## config.mk

```make
export PLATFORM = asap7
export DESIGN_NAME = bcd_converter_flat
export DESIGN_NICKNAME = d
export VERILOG_FILES = /design/src/rtl/bcd_if.sv /design/src/rtl/bcd_converter.sv /design/src/flat_wrapper.sv
export SDC_FILE = /design/constraint.sdc
export NUM_CORES = 1
export LEC_CHECK = 0
export BUFFER_PORTS_ARGS = -buffer_cell BUFx2_ASAP7_75t_R
export CORE_MARGIN = 1
export CORE_UTILIZATION = 55
export CORNER = WC
export DETAILED_ROUTE_END_ITERATION = 8
export GPL_ROUTABILITY_DRIVEN = 0
export GPL_TIMING_DRIVEN = 0
export PLACE_DENSITY = 0.82
export SLEW_MARGIN = 20
export SYNTH_ARGS = -nofsm -noshare
export SYNTH_HDL_FRONTEND = slang
export SYNTH_SLANG_ARGS = --single-unit
```

## constraint.sdc

```tcl
# times in ps, capacitances in fF
create_clock -name clk -period 740 [get_ports clk]
set_input_delay 148 -clock clk [delete_from_list [all_inputs] [get_ports clk]]
set_output_delay 148 -clock clk [all_outputs]
set_load 10 [all_outputs]
```

## src/rtl/bcd_if.sv

```systemverilog
//------------------------------------------------------------------------------
// bcd_if
// Handshake and result bundle between the binary producer (multiplier side)
// and the bcd_converter.
//   start       producer -> converter  conversion request
//   bin_in      producer -> converter  unsigned binary value
//   busy        converter -> producer  conversion in progress
//   done        converter -> producer  one-cycle result-valid pulse
//   bcd_out     converter -> producer  packed BCD, digit 0 in bits [3:0]
//   num_digits  converter -> producer  count of significant digits (1..DIGITS)
//------------------------------------------------------------------------------
`timescale 1ns/1ps
interface bcd_if #(
    parameter int IN_WIDTH = 32,
    parameter int DIGITS   = 10
);
    logic                  start;
    logic [IN_WIDTH-1:0]   bin_in;
    logic                  busy;
    logic                  done;
    logic [4*DIGITS-1:0]   bcd_out;
    logic [3:0]            num_digits;

    modport master (
        output start, bin_in,
        input  busy, done, bcd_out, num_digits
    );

    modport slave (
        input  start, bin_in,
        output busy, done, bcd_out, num_digits
    );
endinterface

```

## src/rtl/bcd_converter.sv

```systemverilog
//------------------------------------------------------------------------------
// bcd_converter
// Sequential binary-to-BCD converter (double dabble), one input bit per clock.
// A conversion takes IN_WIDTH cycles in SHIFT; the result is registered into
// bcd_out/num_digits together with a one-cycle done pulse.
// Ports:
//   clk    system clock, rising edge
//   rst_n  synchronous active-low reset
//   bus    bcd_if.slave: start/bin_in in, busy/done/bcd_out/num_digits out
//------------------------------------------------------------------------------
`timescale 1ns/1ps
module bcd_converter #(
    parameter int IN_WIDTH = 32,
    parameter int DIGITS   = 10
) (
    input  logic  clk,
    input  logic  rst_n,
    bcd_if.slave  bus
);

    localparam int BCD_W = 4 * DIGITS;
    localparam int CNT_W = 5;

    typedef enum logic {
        IDLE  = 1'b0,
        SHIFT = 1'b1
    } state_t;

    state_t               state_q, state_d;
    logic [IN_WIDTH-1:0]  bin_q, bin_d;
    logic [BCD_W-1:0]     work_q, work_d;
    logic [CNT_W-1:0]     cnt_q, cnt_d;
    logic                 done_q, done_d;
    logic [BCD_W-1:0]     out_q, out_d;
    logic [3:0]           ndig_q, ndig_d;

    // Add 3 to every digit that is 5 or more, so the following left shift
    // carries correctly into the next decimal digit.
    function automatic logic [BCD_W-1:0] add3_correct(input logic [BCD_W-1:0] v);
        logic [BCD_W-1:0] r;
        r = v;
        for (int k = 0; k < DIGITS; k++) begin
            if (v[4*k +: 4] >= 4'd5) begin
                r[4*k +: 4] = v[4*k +: 4] + 4'd3;
            end
        end
        return r;
    endfunction

    // Position of the most significant nonzero digit plus one; an all-zero
    // value still reports a single digit.
    function automatic logic [3:0] sig_digits(input logic [BCD_W-1:0] v);
        logic [3:0] n;
        n = 4'd1;
        for (int k = 0; k < DIGITS; k++) begin
            if (v[4*k +: 4] != 4'd0) begin
                n = 4'(k + 1);
            end
        end
        return n;
    endfunction

    always_comb begin
        logic [BCD_W+IN_WIDTH-1:0] joint;

        state_d = state_q;
        bin_d   = bin_q;
        work_d  = work_q;
        cnt_d   = cnt_q;
        done_d  = 1'b0;
        out_d   = out_q;
        ndig_d  = ndig_q;
        joint   = '0;

        case (state_q)
            IDLE: begin
                if (bus.start) begin
                    bin_d   = bus.bin_in;
                    work_d  = '0;
                    cnt_d   = '0;
                    state_d = SHIFT;
                end
            end
            SHIFT: begin
                joint  = {add3_correct(work_q), bin_q} << 1;
                work_d = joint[BCD_W+IN_WIDTH-1 : IN_WIDTH];
                bin_d  = joint[IN_WIDTH-1:0];
                cnt_d  = cnt_q + 1'b1;
                if (cnt_q == CNT_W'(IN_WIDTH - 1)) begin
                    // Final iteration: publish the post-shift value directly.
                    out_d   = work_d;
                    ndig_d  = sig_digits(work_d);
                    done_d  = 1'b1;
                    state_d = IDLE;
                end
            end
            default: state_d = IDLE;
        endcase
    end

    always_ff @(posedge clk) begin
        if (!rst_n) begin
            state_q <= IDLE;
            bin_q   <= '0;
            work_q  <= '0;
            cnt_q   <= '0;
            done_q  <= 1'b0;
            out_q   <= '0;
            ndig_q  <= 4'd1;
        end else begin
            state_q <= state_d;
            bin_q   <= bin_d;
            work_q  <= work_d;
            cnt_q   <= cnt_d;
            done_q  <= done_d;
            out_q   <= out_d;
            ndig_q  <= ndig_d;
        end
    end

    // busy is a decode of the state register, so it stays glitch-free and
    // is never high together with done (done is only set on leaving SHIFT).
    assign bus.busy       = (state_q == SHIFT);
    assign bus.done       = done_q;
    assign bus.bcd_out    = out_q;
    assign bus.num_digits = ndig_q;

endmodule

```

## src/flat_wrapper.sv

```systemverilog
// flat-port wrapper written by rule: the top's interface ports become plain ports
module bcd_converter_flat 
#(
    parameter int IN_WIDTH = 32,
    parameter int DIGITS   = 10
)
  (clk, rst_n, bus_start, bus_bin_in, bus_busy, bus_done, bus_bcd_out, bus_num_digits);
  bcd_if #(.IN_WIDTH(IN_WIDTH), .DIGITS(DIGITS)) bus_i ();
  input  logic clk;
  input  logic rst_n;
  input wire logic [$bits(bus_i.start)-1:0] bus_start;
  input wire logic [$bits(bus_i.bin_in)-1:0] bus_bin_in;
  output wire logic [$bits(bus_i.busy)-1:0] bus_busy;
  output wire logic [$bits(bus_i.done)-1:0] bus_done;
  output wire logic [$bits(bus_i.bcd_out)-1:0] bus_bcd_out;
  output wire logic [$bits(bus_i.num_digits)-1:0] bus_num_digits;
  assign bus_i.start = bus_start;
  assign bus_i.bin_in = bus_bin_in;
  assign bus_busy = bus_i.busy;
  assign bus_done = bus_i.done;
  assign bus_bcd_out = bus_i.bcd_out;
  assign bus_num_digits = bus_i.num_digits;
  bcd_converter #(.IN_WIDTH(IN_WIDTH), .DIGITS(DIGITS)) u_core (.clk(clk), .rst_n(rst_n), .bus(bus_i));
endmodule
```

After elaboration in Yosys (flattened, before gate mapping)
Cells that the tools add are included.
- register bits after elaboration: 123
- input bits: 35
- logic and storage cells: 81
- add/subtract/negate cells: 11
- order comparisons: 10
- eq/ne operators: 2
- multiplexer cells: 39
- bitwise gates (word level): 1
- reduce and logical (&&, ||, !) cells: 11
- operators by type and width (kind ; number):
    $mux W4 ; 21
    $pmux W40 S2 ; 1
    $pmux W32 S2 ; 1
    $ge A4 B3 Y1 const B ; 10
    $mux W40 ; 1
    $add A4 B2 Y4 const B ; 9
    $reduce_bool A4 Y1 ; 9
    $mux W32 ; 1
    $mux W3 ; 6
    $pmux W5 S2 ; 1
    $add A5 B1 Y5 const B ; 1
    $eq A5 B5 Y1 const B ; 1
    $mux W5 ; 1
    $mux W2 ; 2
    $reduce_and A2 Y1 ; 2
    $add A3 B2 Y3 const B ; 1
    $mux W1 ; 3
    $ne A2 B2 Y1 const B ; 1
    $pmux W1 S2 ; 1
    $not A1 Y1 ; 1

Depth between registers and ports, before layout
Gate-level depths: netlist (run 1).
- depth after elaboration: 13
- gate-level depth with buffers: 8

Least setup slack after synthesis (run 1)
Ideal clock, no wire load.
- path kind: flip-flop to flip-flop
- start: register u_core.cnt_q[0]
- end: register u_core.ndig_q[2] (netlist: u_core.bus.num_digits[2])
- library setup time: 27.4 ps
- data arrival time: 406.1 ps
- required time: 712.6 ps
- path slack: 306.5 ps
- cell stages (with the launch flop): 8
- buffers on the path: 1
- path through: DFFHQNx1 OR4x1 NOR2x2 AND2x4 AND5x2 AND2x2 AO32x1 BUFx3
- word-level cells in the longest chain between the ends: 2
- ends and longest elaborated chain (item ; RTL line ; RTL):
    start, declared ; bcd_converter.sv:32 ; logic [CNT_W-1:0] cnt_q, cnt_d;
    start signal, assigned ; bcd_converter.sv:114 ; cnt_q <= cnt_d;
    $eq A5 B5 Y1 ; bcd_converter.sv:89 ; if (cnt_q == CNT_W'(IN_WIDTH - 1)) begin
    $reduce_and A2 Y1 (no line) ; n/a ;
    end signal, assigned ; bcd_converter.sv:117 ; ndig_q <= ndig_d;
    end, declared ; bcd_converter.sv:35 ; logic [3:0] ndig_q, ndig_d;
No other way between the ends.
A chain may end at the register's enable or synchronous reset.

Worst setup path in the final report (run 1)
- start: register u_core.state_q (netlist: u_core.bus.busy)
- end: output port bus_busy
- RTL lines (item ; RTL line ; RTL):
    start, declared ; bcd_converter.sv:29 ; state_t state_q, state_d;
    start signal, assigned ; bcd_converter.sv:111 ; state_q <= state_d;
    end, declared ; flat_wrapper.sv:13 ; output wire logic [$bits(bus_i.busy)-1:0] bus_busy;
No word-level cell between the ends.

==> impl_results.md, run 1 <==
- CTS tree: done
- Crit-path slowest cell: DFFHQNx1
- Startpoint types: flop
- Fmax: 1573 MHz
- Fin crit share: 85.91%
- Worst hold slack: between 70 and 80 ps
- Setup TNS: 0 ps
- Post-Syn Area: between 90 and 100 um2
- Worst path cell trace: INVx1 > BUFx2 > BUFx2 > BUFx2
- Total chip power: 370.2 uW
- Number of distinct library cells after synthesis: 33
- Die W: 15.19 um
- Share of cells above drive strength 1: 41.41%
- Placed insts: between 900 and 1k
- Final hold vios: 0
- Leak: 1.580 uW
- PostCTS Resize Cnt: 0
- Drt pass-1 iters: 3
- CP arrival: slightly below 500 ps
- Root Buffer: BUFx4
- Core Footprint: around 170 um2
- Post-Syn Instances: 768
- Worst Skew: ~12 ps
- Min-delay src: u_core.bin_q[4]
- Yosys warnings: 1
- CP Capture Type: output pin
- Seq/Total Area, Yosys: between 30% and 40%
- Floorplan die height: 15.19 um
- I/O pin count: between 80 and 90
- Flops & latches, synth: about 120
- Max stage delay on crit path: 102 ps
- Clk pin slew, worst setup/hold paths: 24 ps
- Top-area cell type share of the netlist area: between 30% and 40%
- Critical path class: reg2out
- # setup viols final: 0
- # diodes: 0
- Drt total wl: 1845 um
- Critical path's most frequent cell: BUFx2
- Clk buf depth: 2
- Pwr/cell area: between 3000 and 4000 nW/um2
- Avg Cell Area, Syn: about 0.12 um2
- Post-Layout Cell Count: 975
- R2R cell count: 7
- Final WS setup: between 100 and 150 ps
- I/O Buffers: 79
- Net count, final: 901
- Remaining DRCs: 0
- First-pass GRT wire length: 2970 um
- Yosys top cell by area: DFFHQNx1
- Dpl ws: 242.4 ps
- Worst skew pair latency: 128 ps
- RSZ-0062 raised after global routing: false
- Die ar.: 230.6 um2
- Synth-to-Final Area Change: 14.86%
- Syn_nets: 803
- Std cell rows: 48
- Worst-margin pin slew: 109.3 ps
- Synth area leaders: DFFHQNx1 (38%), OA211x2 (9.4%), NAND2x1 (8.2%), AOI211x1 (6.4%), BUFx2 (6.2%)
- Crit-path max FO: 10
- Gr ovfl total: 0
- Reg2Reg Setup Slack: around 280 ps
- Post-layout min period: 635.7 ps
- HPWL Detailed: 1334 um
- Number of buffers created by CTS: 17
- Number of global-route vias before repair: 6,347
- Postcts setup bufs: 0
- Max_cap viols: 0
- CTS H-tree lvls: 4
- Critical path endpoint: bus_busy
- Worst vdd ir: 1589 uV
- Final Max Slew Viols: 0
- Main synth FF type: DFFHQNx1
- Initial Util: 56.24%
- Clk sinks: 123
- Run status: finished clean
- Worst R2R End: u_core.bus.num_digits[2]
- Post-DRT Antenna Nets: 0
- Cts hold-fix bufs: 0
- Ys async rst share: 0%
- Worst hold path type: reg2reg
- Critical Path RT: 592 ps
- Worst slew margin: 65.86%
- Filler cells: 893
- Starting DRT DRC Count: around 140
- Crit. Startpoint: u_core.bus.busy
- Routed len/inst: 1.892 um
- Routed via count: around 7.0k
- FF-to-FF Start: u_core.cnt_q[0]
- GRT Overall Usage: 10.04%
- Vias per Instance: between 7 and 8
- Largest net degree at the start of global routing: 17
[synth_stat cells, drive strengths merged (11+ instances only)]
cell type and count:
OA21 40, NOR2 27, AOI211 35, BUF 87, AND3 35, INV 89
OR3 29, XNOR2 11, AND2 30, AO21 61, DFFHQN 123, OA211 77
NAND2 90
[per-layer routing]
| metal | track usage, % | vias to the layer above | routed length [um] | share of wire [%] |
|---|---|---|---|---|
| M4 | 3.278 | 70 | 185 | 10 |
| M7 | 0 | - | 0 | 0 |
| M5 | 3.250 | 0 | 60 | 3.3 |
| M1 | - | 2773 | - | - |
| M6 | 0 | 0 | 0 | 0 |
| M3 | 19.31 | 387 | 871 | 47 |
| M2 | 23.21 | 3742 | 727 | 39 |
[worst max-delay path, delay by kind of cell, from the launching register on]
family   cells  cell delay, ps
flops        1             102
buf+inv      4             255
[flip-flops by register name, summed over array words and instances, names as in the netlist]
register and count:
u_core.bus.busy 1, u_core.bus.bcd_out 40, u_core.bus.done 1, u_core.work_q 40, u_core.bin_q 32, u_core.bus.num_digits 4, u_core.cnt_q 5
[cells in the final DEF (no fill, tap or decap), drive strengths merged, types with 2 or more instances in the layout]
| cell type | synthesis | routed |
|---|---|---|
| AND2 | 30 | 30 |
| AND3 | 35 | 35 |
| AND4 | 3 | 3 |
| AND5 | 2 | 2 |
| AO21 | 61 | 61 |
| AO221 | 2 | 2 |
| AOI21 | 7 | 7 |
| AOI211 | 35 | 35 |
| BUF | 87 | 188 |
| DFFHQN | 123 | 123 |
| INV | 89 | 99 |
| NAND2 | 90 | 90 |
| NAND3 | 6 | 6 |
| NOR2 | 27 | 27 |
| OA21 | 40 | 40 |
| OA211 | 77 | 77 |
| OAI21 | 8 | 8 |
| OR2 | 2 | 2 |
| OR3 | 29 | 29 |
| XNOR2 | 11 | 11 |
[cells by family after synthesis]
group	share of synthesized area (%)
AO/OA/AOI/OAI	28.17
XOR/XNOR	1.845
buffers and inverters	10.88
flip-flops	37.50
AND/OR/NAND/NOR	21.60
[layout make-up]
class	instances	area [um2]	share of cell area, %
Buffer	87	6.517	5.932
Clock inverter	10	0.8894	0.8096
Tap cell	96	2.799	2.548
Multi-Input combinational cell	469	49.37	44.94
Inverter	89	3.893	3.543
Timing Repair Buffer	79	5.759	5.242
Sequential cell	123	35.87	32.65
Clock buffer	22	4.768	4.340
[power breakdown]
group	internal, uW	switching (uW)	leakage, uW	total [uW]
clock	112	68.7	0.114	181
sequential	160	2.46	0.319	162
combinational	10.9	14.9	1.15	27.0
total	283	86.1	1.58	370
[metrics by stage]
| stage | area, um2 | util [%] |
|---|---|---|
| 6_report | 109.9 | 64.60 |
| 5_1_grt | 109.9 | 64.60 |
| 4_1_cts | 109.9 | 64.60 |
| 3_5_place_dp | 104.2 | 61.27 |
| 3_3_place_gp | 104.2 | 61.27 |
| 2_1_floorplan | 95.64 | - |
[how the worst min path moves through the flow]
stage                       endpoint  slack, ps  cells after the start
floorplan           u_core.bin_q[10]         81                      1
global placement    u_core.bin_q[19]         82                      1
detailed placement  u_core.bin_q[21]         83                      1
CTS                 u_core.bin_q[24]         77                      1
global route         u_core.bin_q[0]         75                      3
finish               u_core.bin_q[5]         75                      1
(Power assumes the default switching activity.)
==> run 2, diff against run 1 <==
==> constraint.sdc (replaced) <==
# times in ps, capacitances in fF
create_clock -name clk -period 740 [get_ports clk]
set_input_delay 0 -clock clk [delete_from_list [all_inputs] [get_ports clk]]
set_output_delay 0 -clock clk [all_outputs]
set_load 10 [all_outputs]
==> run 2 against run 1 <==
  * Clock-buffer cell count unchanged
  * Core utilization up 4.3 points
  * Largest power group unchanged
  * Critical path type unchanged
  * Die area is the same
  * Total power rose by 2.2%
==> impl_results.md, run 2 (synthesis gave the netlist of run 1 again) <==
- Run status: finished clean (unchanged)
- I/O Buffers: 79 (unchanged)
- CTS tree: done (unchanged)
- DR top layer: M5 (unchanged)
- Critical path class: reg2out (unchanged)
- Synth-to-Final Area Change: 22.56% (was 14.86%)
- CP Capture Type: output pin (unchanged)
- M3 WL post-DR: 1003 um (was 871 um)
- # diodes: 0 (unchanged)
- Reg area: 35.87 um2 (unchanged)
- Std cell rows: 48 (unchanged)
- Pwr/cell area: 3228 nW/um2 (was 3370 nW/um2)
- M2 wire length: 767 um (was 727 um)
- Clk sinks: 123 (unchanged)
- Worst skew pair latency: 127 ps (was 128 ps)
- Initial Util: 56.24% (unchanged)
- Total chip power: 378.4 uW (was 370.2 uW)
- I/O pin count: 81 (unchanged)
- Crit-path max FO: 10 (unchanged)
- Min-delay src: bus_bin_in[16] (was u_core.bin_q[4])
- Die W: 15.19 um (unchanged)
- Worst slew margin: 65.16% (was 65.86%)
- Gr ovfl total: 0 (unchanged)
- WL M4: 190 um (was 185 um)
- GRT Overall Usage: 10.99% (was 10.04%)
- Clk pin slew, worst setup/hold paths: 23 ps (was 24 ps)
- Post-Layout Cell Count: 1,076 (was 975)
- HPWL Detailed: 1334 um (unchanged)
- Filler cells: 847 (was 893)
- Crit. Startpoint: u_core.bus.busy (unchanged)
- Worst Skew: 11.78 ps (was 12.40 ps)
- Routed via count: 7,474 (was 6,972)
- Core Footprint: 170.1 um2 (unchanged)
- Max_cap viols: 0 (unchanged)
- FF-to-FF Start: u_core.cnt_q[0] (unchanged)
- Worst hold path type: in2reg (was reg2reg)
- # setup viols final: 0 (unchanged)
- Startpoint types: flop (unchanged)
- First-pass GRT wire length: 3253 um (was 2970 um)
- Floorplan die height: 15.19 um (unchanged)
- Setup TNS: 0 ps (unchanged)
- Cts hold-fix bufs: 100 (was 0)
- Placed insts: 943 (unchanged)
- PostCTS Resize Cnt: 0 (unchanged)
- Routed len/inst: 1.873 um (was 1.892 um)
- Final hold vios: 0 (unchanged)
- Worst vdd ir: 1553 uV (was 1589 uV)
- Fin crit share: 66.02% (was 85.91%)
- Worst hold slack: 13.56 ps (was 75.31 ps)
- Leak: 1.679 uW (was 1.580 uW)
- Fmax: 2047 MHz (was 1573 MHz)
- Net count, final: 1,002 (was 901)
- Post-layout min period: 488.6 ps (was 635.7 ps)
- Commonest non-fill, non-tap cell in the layout: BUFx2 (unchanged)
- Number of buffers created by CTS: 17 (unchanged)
- Final Max Slew Viols: 0 (unchanged)
- Number of global-route vias before repair: 6,910 (was 6,347)
- Critical Path RT: 740 ps (was 592 ps)
- Starting DRT DRC Count: 168 (was 139)
- Final core occ: 68.93% (was 64.60%)
- Vias per Instance: 6.946 (was 7.151)
- Most frequent cells in the layout: BUFx2 (261), DFFHQNx1 (123), NAND2x1 (90) (was BUFx2 (160), DFFHQNx1 (123), NAND2x1 (90))
- Remaining DRCs: 0 (unchanged)
- Largest net degree at the start of global routing: 17 (unchanged)
- Drt pass-1 iters: 4 (was 3)
- CTS H-tree lvls: 4 (unchanged)
- Postcts setup bufs: 0 (unchanged)
- Post-DRT Antenna Nets: 0 (unchanged)
- Worst-margin pin slew: 111.5 ps (was 109.3 ps)
- Clk buf depth: 2 (unchanged)
- Drt total wl: 2015 um (was 1845 um)
- CP arrival: 489 ps (was 488 ps)
- Share of cells above drive strength 1: 47.45% (was 41.41%)
- Combined area of the multi-input logic cells: 49.37 um2 (unchanged)
- Root Buffer: BUFx4 (unchanged)
- Die ar.: 230.6 um2 (unchanged)
- RSZ-0062 raised after global routing: false (unchanged)
[run 2: changes by cell type in the layout (fill, tap and decap cells not counted)]
cell   delta
BUFx2   +101
[run 2: final cells by class]
cell class,count,area share (%)
Tap cell,96,2.388
Timing Repair Buffer,180,11.19
Clock buffer,22,4.067
Multi-Input combinational cell,469,42.11
Sequential cell,123,30.60
Inverter,89,3.321
Clock inverter,10,0.7587
Buffer,87,5.560
[run 2: worst max-delay path: stages (launching register included)]
cell and delay [ps]:
DFFHQNx1 102, INVx1 48, BUFx2 64, BUFx2 70, BUFx2 75
[run 2: path summary, 6_finish.rpt]
path	to	slack, ps	cells past startpoint
setup / recovery	bus_busy	251	4
hold / removal	u_core.bin_q[16]	14	7
setup reg to reg	u_core.bus.num_digits[2]	276	7
hold reg to reg	u_core.bin_q[28]	79	1
[run 2: stage by stage]
stage          instance area [um2]  worst slack [ps]
2_1_floorplan                95.64             306.5
3_5_place_dp                 104.2             284.4
6_report                     117.2             251.4
3_3_place_gp                 104.2             288.2
5_1_grt                      117.2             227.1
4_1_cts                      117.2             253.1
[run 2: routing by layer]
| metal | track usage, % | up-vias |
|---|---|---|
| M1 | - | 2975 |
| M2 | 24.49 | 4027 |
| M3 | 22.31 | 411 |
| M4 | 3.312 | 61 |
| M5 | 3.250 | 0 |
| M6 | 0 | 0 |
| M7 | 0 | - |
[run 2: power by group]
part           switching (uW)  internal, uW
clock                    69.2           112
sequential               2.53           160
combinational            17.2          16.1
total                    89.0           288
==> run 3, diff against run 2 <==
--- a/config.mk
+++ b/config.mk
@@ -5,6 +5,7 @@
 export SDC_FILE = /design/constraint.sdc
 export NUM_CORES = 1
 export LEC_CHECK = 0
+export ABC_AREA = 1
 export BUFFER_PORTS_ARGS = -buffer_cell BUFx2_ASAP7_75t_R
 export CORE_MARGIN = 1
 export CORE_UTILIZATION = 55
==> constraint.sdc (replaced) <==
# times in ps, capacitances in fF
create_clock -name clk -period 500 [get_ports clk]
set_input_delay 0 -clock clk [delete_from_list [all_inputs] [get_ports clk]]
set_output_delay 0 -clock clk [all_outputs]
set_load 10 [all_outputs]
==> run 3 against run 2 <==
  * Non-clock buffer count down 60
  * Setup slack worse by 220 ps
  * Design area down 8.2%
==> impl_results.md, run 3 <==
- Worst skew pair latency: 124 ps (was 127 ps)
- Synth-to-Final Area Change: 22.28% (was 22.56%)
- Drt pass-1 iters: 4 (unchanged)
- Leak: 1.501 uW (was 1.679 uW)
- I/O pin count: 81 (unchanged)
- Top-area cell type share of the netlist area: 40.75% (was 37.50%)
- M2 wire length: 621 um (was 767 um)
- Worst hold path type: in2reg (unchanged)
- Fin crit share: 93.53%
- WL M4: 150 um (was 190 um)
- M3 WL post-DR: 914 um (was 1003 um)
- CTS tree: done (unchanged)
- I/O Buffers: 80 (was 79)
- Largest net degree at the start of global routing: 17 (unchanged)
- First-pass GRT wire length: 2887 um (was 3253 um)
- Vias per Instance: 6.540 (was 6.946)
- HPWL Detailed: 1213 um (was 1334 um)
- Die W: 14.65 um (was 15.19 um)
- Number of distinct library cells after synthesis: 30 (was 33)
- Crit-path max FO: 10 (unchanged)
- Remaining DRCs: 0 (unchanged)
- # diodes: 0 (unchanged)
- Syn_nets: 719 (was 803)
- Die ar.: 214.6 um2 (was 230.6 um2)
- Number of buffers created by CTS: 17 (unchanged)
- Gr ovfl total: 0 (unchanged)
- CP arrival: 468 ps (was 489 ps)
- CP Capture Type: output pin (unchanged)
- Worst Skew: 7.707 ps (was 11.78 ps)
- Post-Syn Area: 88.02 um2 (was 95.65 um2)
- Clk buf depth: 2 (unchanged)
- Yosys top cell by area: DFFHQNx1 (unchanged)
- Synth area leaders: DFFHQNx1 (41%), AO22x1 (9.8%), AND2x2 (7.9%), INVx1 (7.3%), AO22x2 (6.1%) (was DFFHQNx1 (38%), OA211x2 (9.4%), NAND2x1 (8.2%), AOI211x1 (6.4%), BUFx2 (6.2%))
- Routed len/inst: 1.804 um (was 1.873 um)
- Root Buffer: BUFx4 (unchanged)
- Max_cap viols: 0 (unchanged)
- Avg Cell Area, Syn: 0.1287 um2 (was 0.1245 um2)
- Core Footprint: 156.3 um2 (was 170.1 um2)
- Most instantiated cells after synthesis: INVx1 (147), DFFHQNx1 (123), AND2x2 (79), AO22x1 (66), AO22x2 (37) (was DFFHQNx1 (123), NAND2x1 (90), INVx1 (89), BUFx2 (81), OA211x2 (77))
- RSZ-0062 raised after global routing: false (unchanged)
- Final core occ: 68.87% (was 68.93%)
- GRT Overall Usage: 10.52% (was 10.99%)
- Worst slew margin: 70.06% (was 65.16%)
- Final hold vios: 0 (unchanged)
- Worst vdd ir: 1838 uV (was 1553 uV)
- Startpoint types: flop (unchanged)
- Number of global-route vias before repair: 6,295 (was 6,910)
- Critical Path RT: 500 ps (was 740 ps)
- Starting DRT DRC Count: 49 (was 168)
- Flops & latches, synth: 123 (unchanged)
- Post-Syn Instances: 684 (was 768)
- CTS H-tree lvls: 4 (unchanged)
- Main synth FF type: DFFHQNx1 (unchanged)
- Floorplan die height: 14.65 um (was 15.19 um)
- Final Max Slew Viols: 0 (unchanged)
- Yosys warnings: 1 (unchanged)
- Critical path class: reg2out (unchanged)
- Setup TNS: 0 ps (unchanged)
- Drt total wl: 1752 um (was 2015 um)
- # setup viols final: 0 (unchanged)
- Worst hold slack: 12.75 ps (was 13.56 ps)
- Routed via count: 6,350 (was 7,474)
- Most frequent cells in the layout: BUFx2 (199), INVx1 (147), DFFHQNx1 (123) (was BUFx2 (261), DFFHQNx1 (123), NAND2x1 (90))
- Post-DRT Antenna Nets: 0 (unchanged)
- Pwr/cell area: 4833 nW/um2 (was 3228 nW/um2)
- Clk sinks: 123 (unchanged)
- Run status: finished clean (unchanged)
- Fmax: roughly 2100 MHz
- Initial Util: 56.33% (was 56.24%)
- Clk pin slew, worst setup/hold paths: 22 ps (was 23 ps)
- Ys async rst share: 0% (unchanged)
- Seq/Total Area, Yosys: 40.75% (was 37.50%)
- Std cell rows: 46 (was 48)
- Count leader, synth: INVx1 (was DFFHQNx1)
- Post-layout min period: around 470 ps
- Net count, final: 901 (was 1,002)
- Worst-margin pin slew: 95.82 ps (was 111.5 ps)
- Commonest non-fill, non-tap cell in the layout: BUFx2 (unchanged)
- Share of cells above drive strength 1: 44.94% (was 47.45%)
run 3: changes by cell type in the layout (fill, tap and decap cells not counted), sizes merged, moves of 19 or more:
cell / delta
AND3: -35
NAND2: -64
AO21: -33
BUF: -54
AND2: +50
OR3: -27
AOI21: +23
OA211: -75
OA21: -30
INV: +53
XOR2: +19
AO22: +103
AOI211: -35
run 3: critical path: stages (launching register included):
cell and delay (ps):
DFFHQNx1 80, BUFx6f 40, INVx1 46, BUFx2 62
BUFx2 55, BUFx3 56
run 3: per-stage QoR:
stage | area [um2] | setup slack [ps] | power [uW] | std cells
global route | 107.6 | 11.10 | 531.5 | 971
finish | 107.6 | 32.35 | 520.2 | 971
floorplan | 88.02 | 94.04 | 269.8 | 684
global placement | 96.53 | 76.30 | 277.5 | 856
detailed placement | 96.53 | 71.10 | 278.1 | 856
CTS | 107.6 | 22.84 | 520.4 | 971
run 3: power breakdown:
group          total [uW]  internal, uW  switching (uW)
Clock                 239           150            89.7
Sequential            237           235            1.41
Combinational        43.9          22.4            20.4
Total                 520           407             112
run 3: cell type report:
class	count	area (um2)
fillers	721	48.64
multi-input cells	369	42.18
flip-flops and latches	123	35.87
repair buffers	163	11.90
inverters	148	6.488
clock buffers	28	4.739
plain buffers	44	3.485
well taps	92	2.683
clock inverters	4	0.2916
run 3: cell families after synthesis:
logic type | synth area share [%]
XOR/XNOR | 3.826
buffers and inverters | 11.33
flip-flops | 40.75
AO/OA/AOI/OAI | 28.79
AND/OR/NAND/NOR | 15.31
run 3: path summary, 6_finish.rpt:
path	start	cells after the start	to	slack, ps
setup / recovery	u_core.bus.busy	5	bus_busy	32
hold / removal	bus_bin_in[31]	6	u_core.bin_q[31]	13
setup reg to reg	u_core.bus.busy	8	u_core.bin_q[0]	61
hold reg to reg	u_core.cnt_q[2]	1	u_core.cnt_q[2]	90
run 3: layer usage:
| layer | GRT usage, % | vias to the layer above | part of all wire, % |
|---|---|---|---|
| M4 | 3.778 | 77 | 8.6 |
| M6 | 0 | 0 | 0 |
| M5 | 3.704 | 0 | 3.7 |
| M3 | 22.83 | 333 | 52 |
| M2 | 20.71 | 3361 | 35 |
| M7 | 0 | - | 0 |
| M1 | - | 2579 | - |
run 3: repair_timing:
| item | CTS | global route |
|---|---|---|
| setup buffers | 0 | 0 |
| gates resized for setup | 0 | 1 |
| hold buffers | 83 | 0 |
| endpoints found under the setup margin | 0 | 1 |
| endpoints found under the hold margin | 58 | 0 |
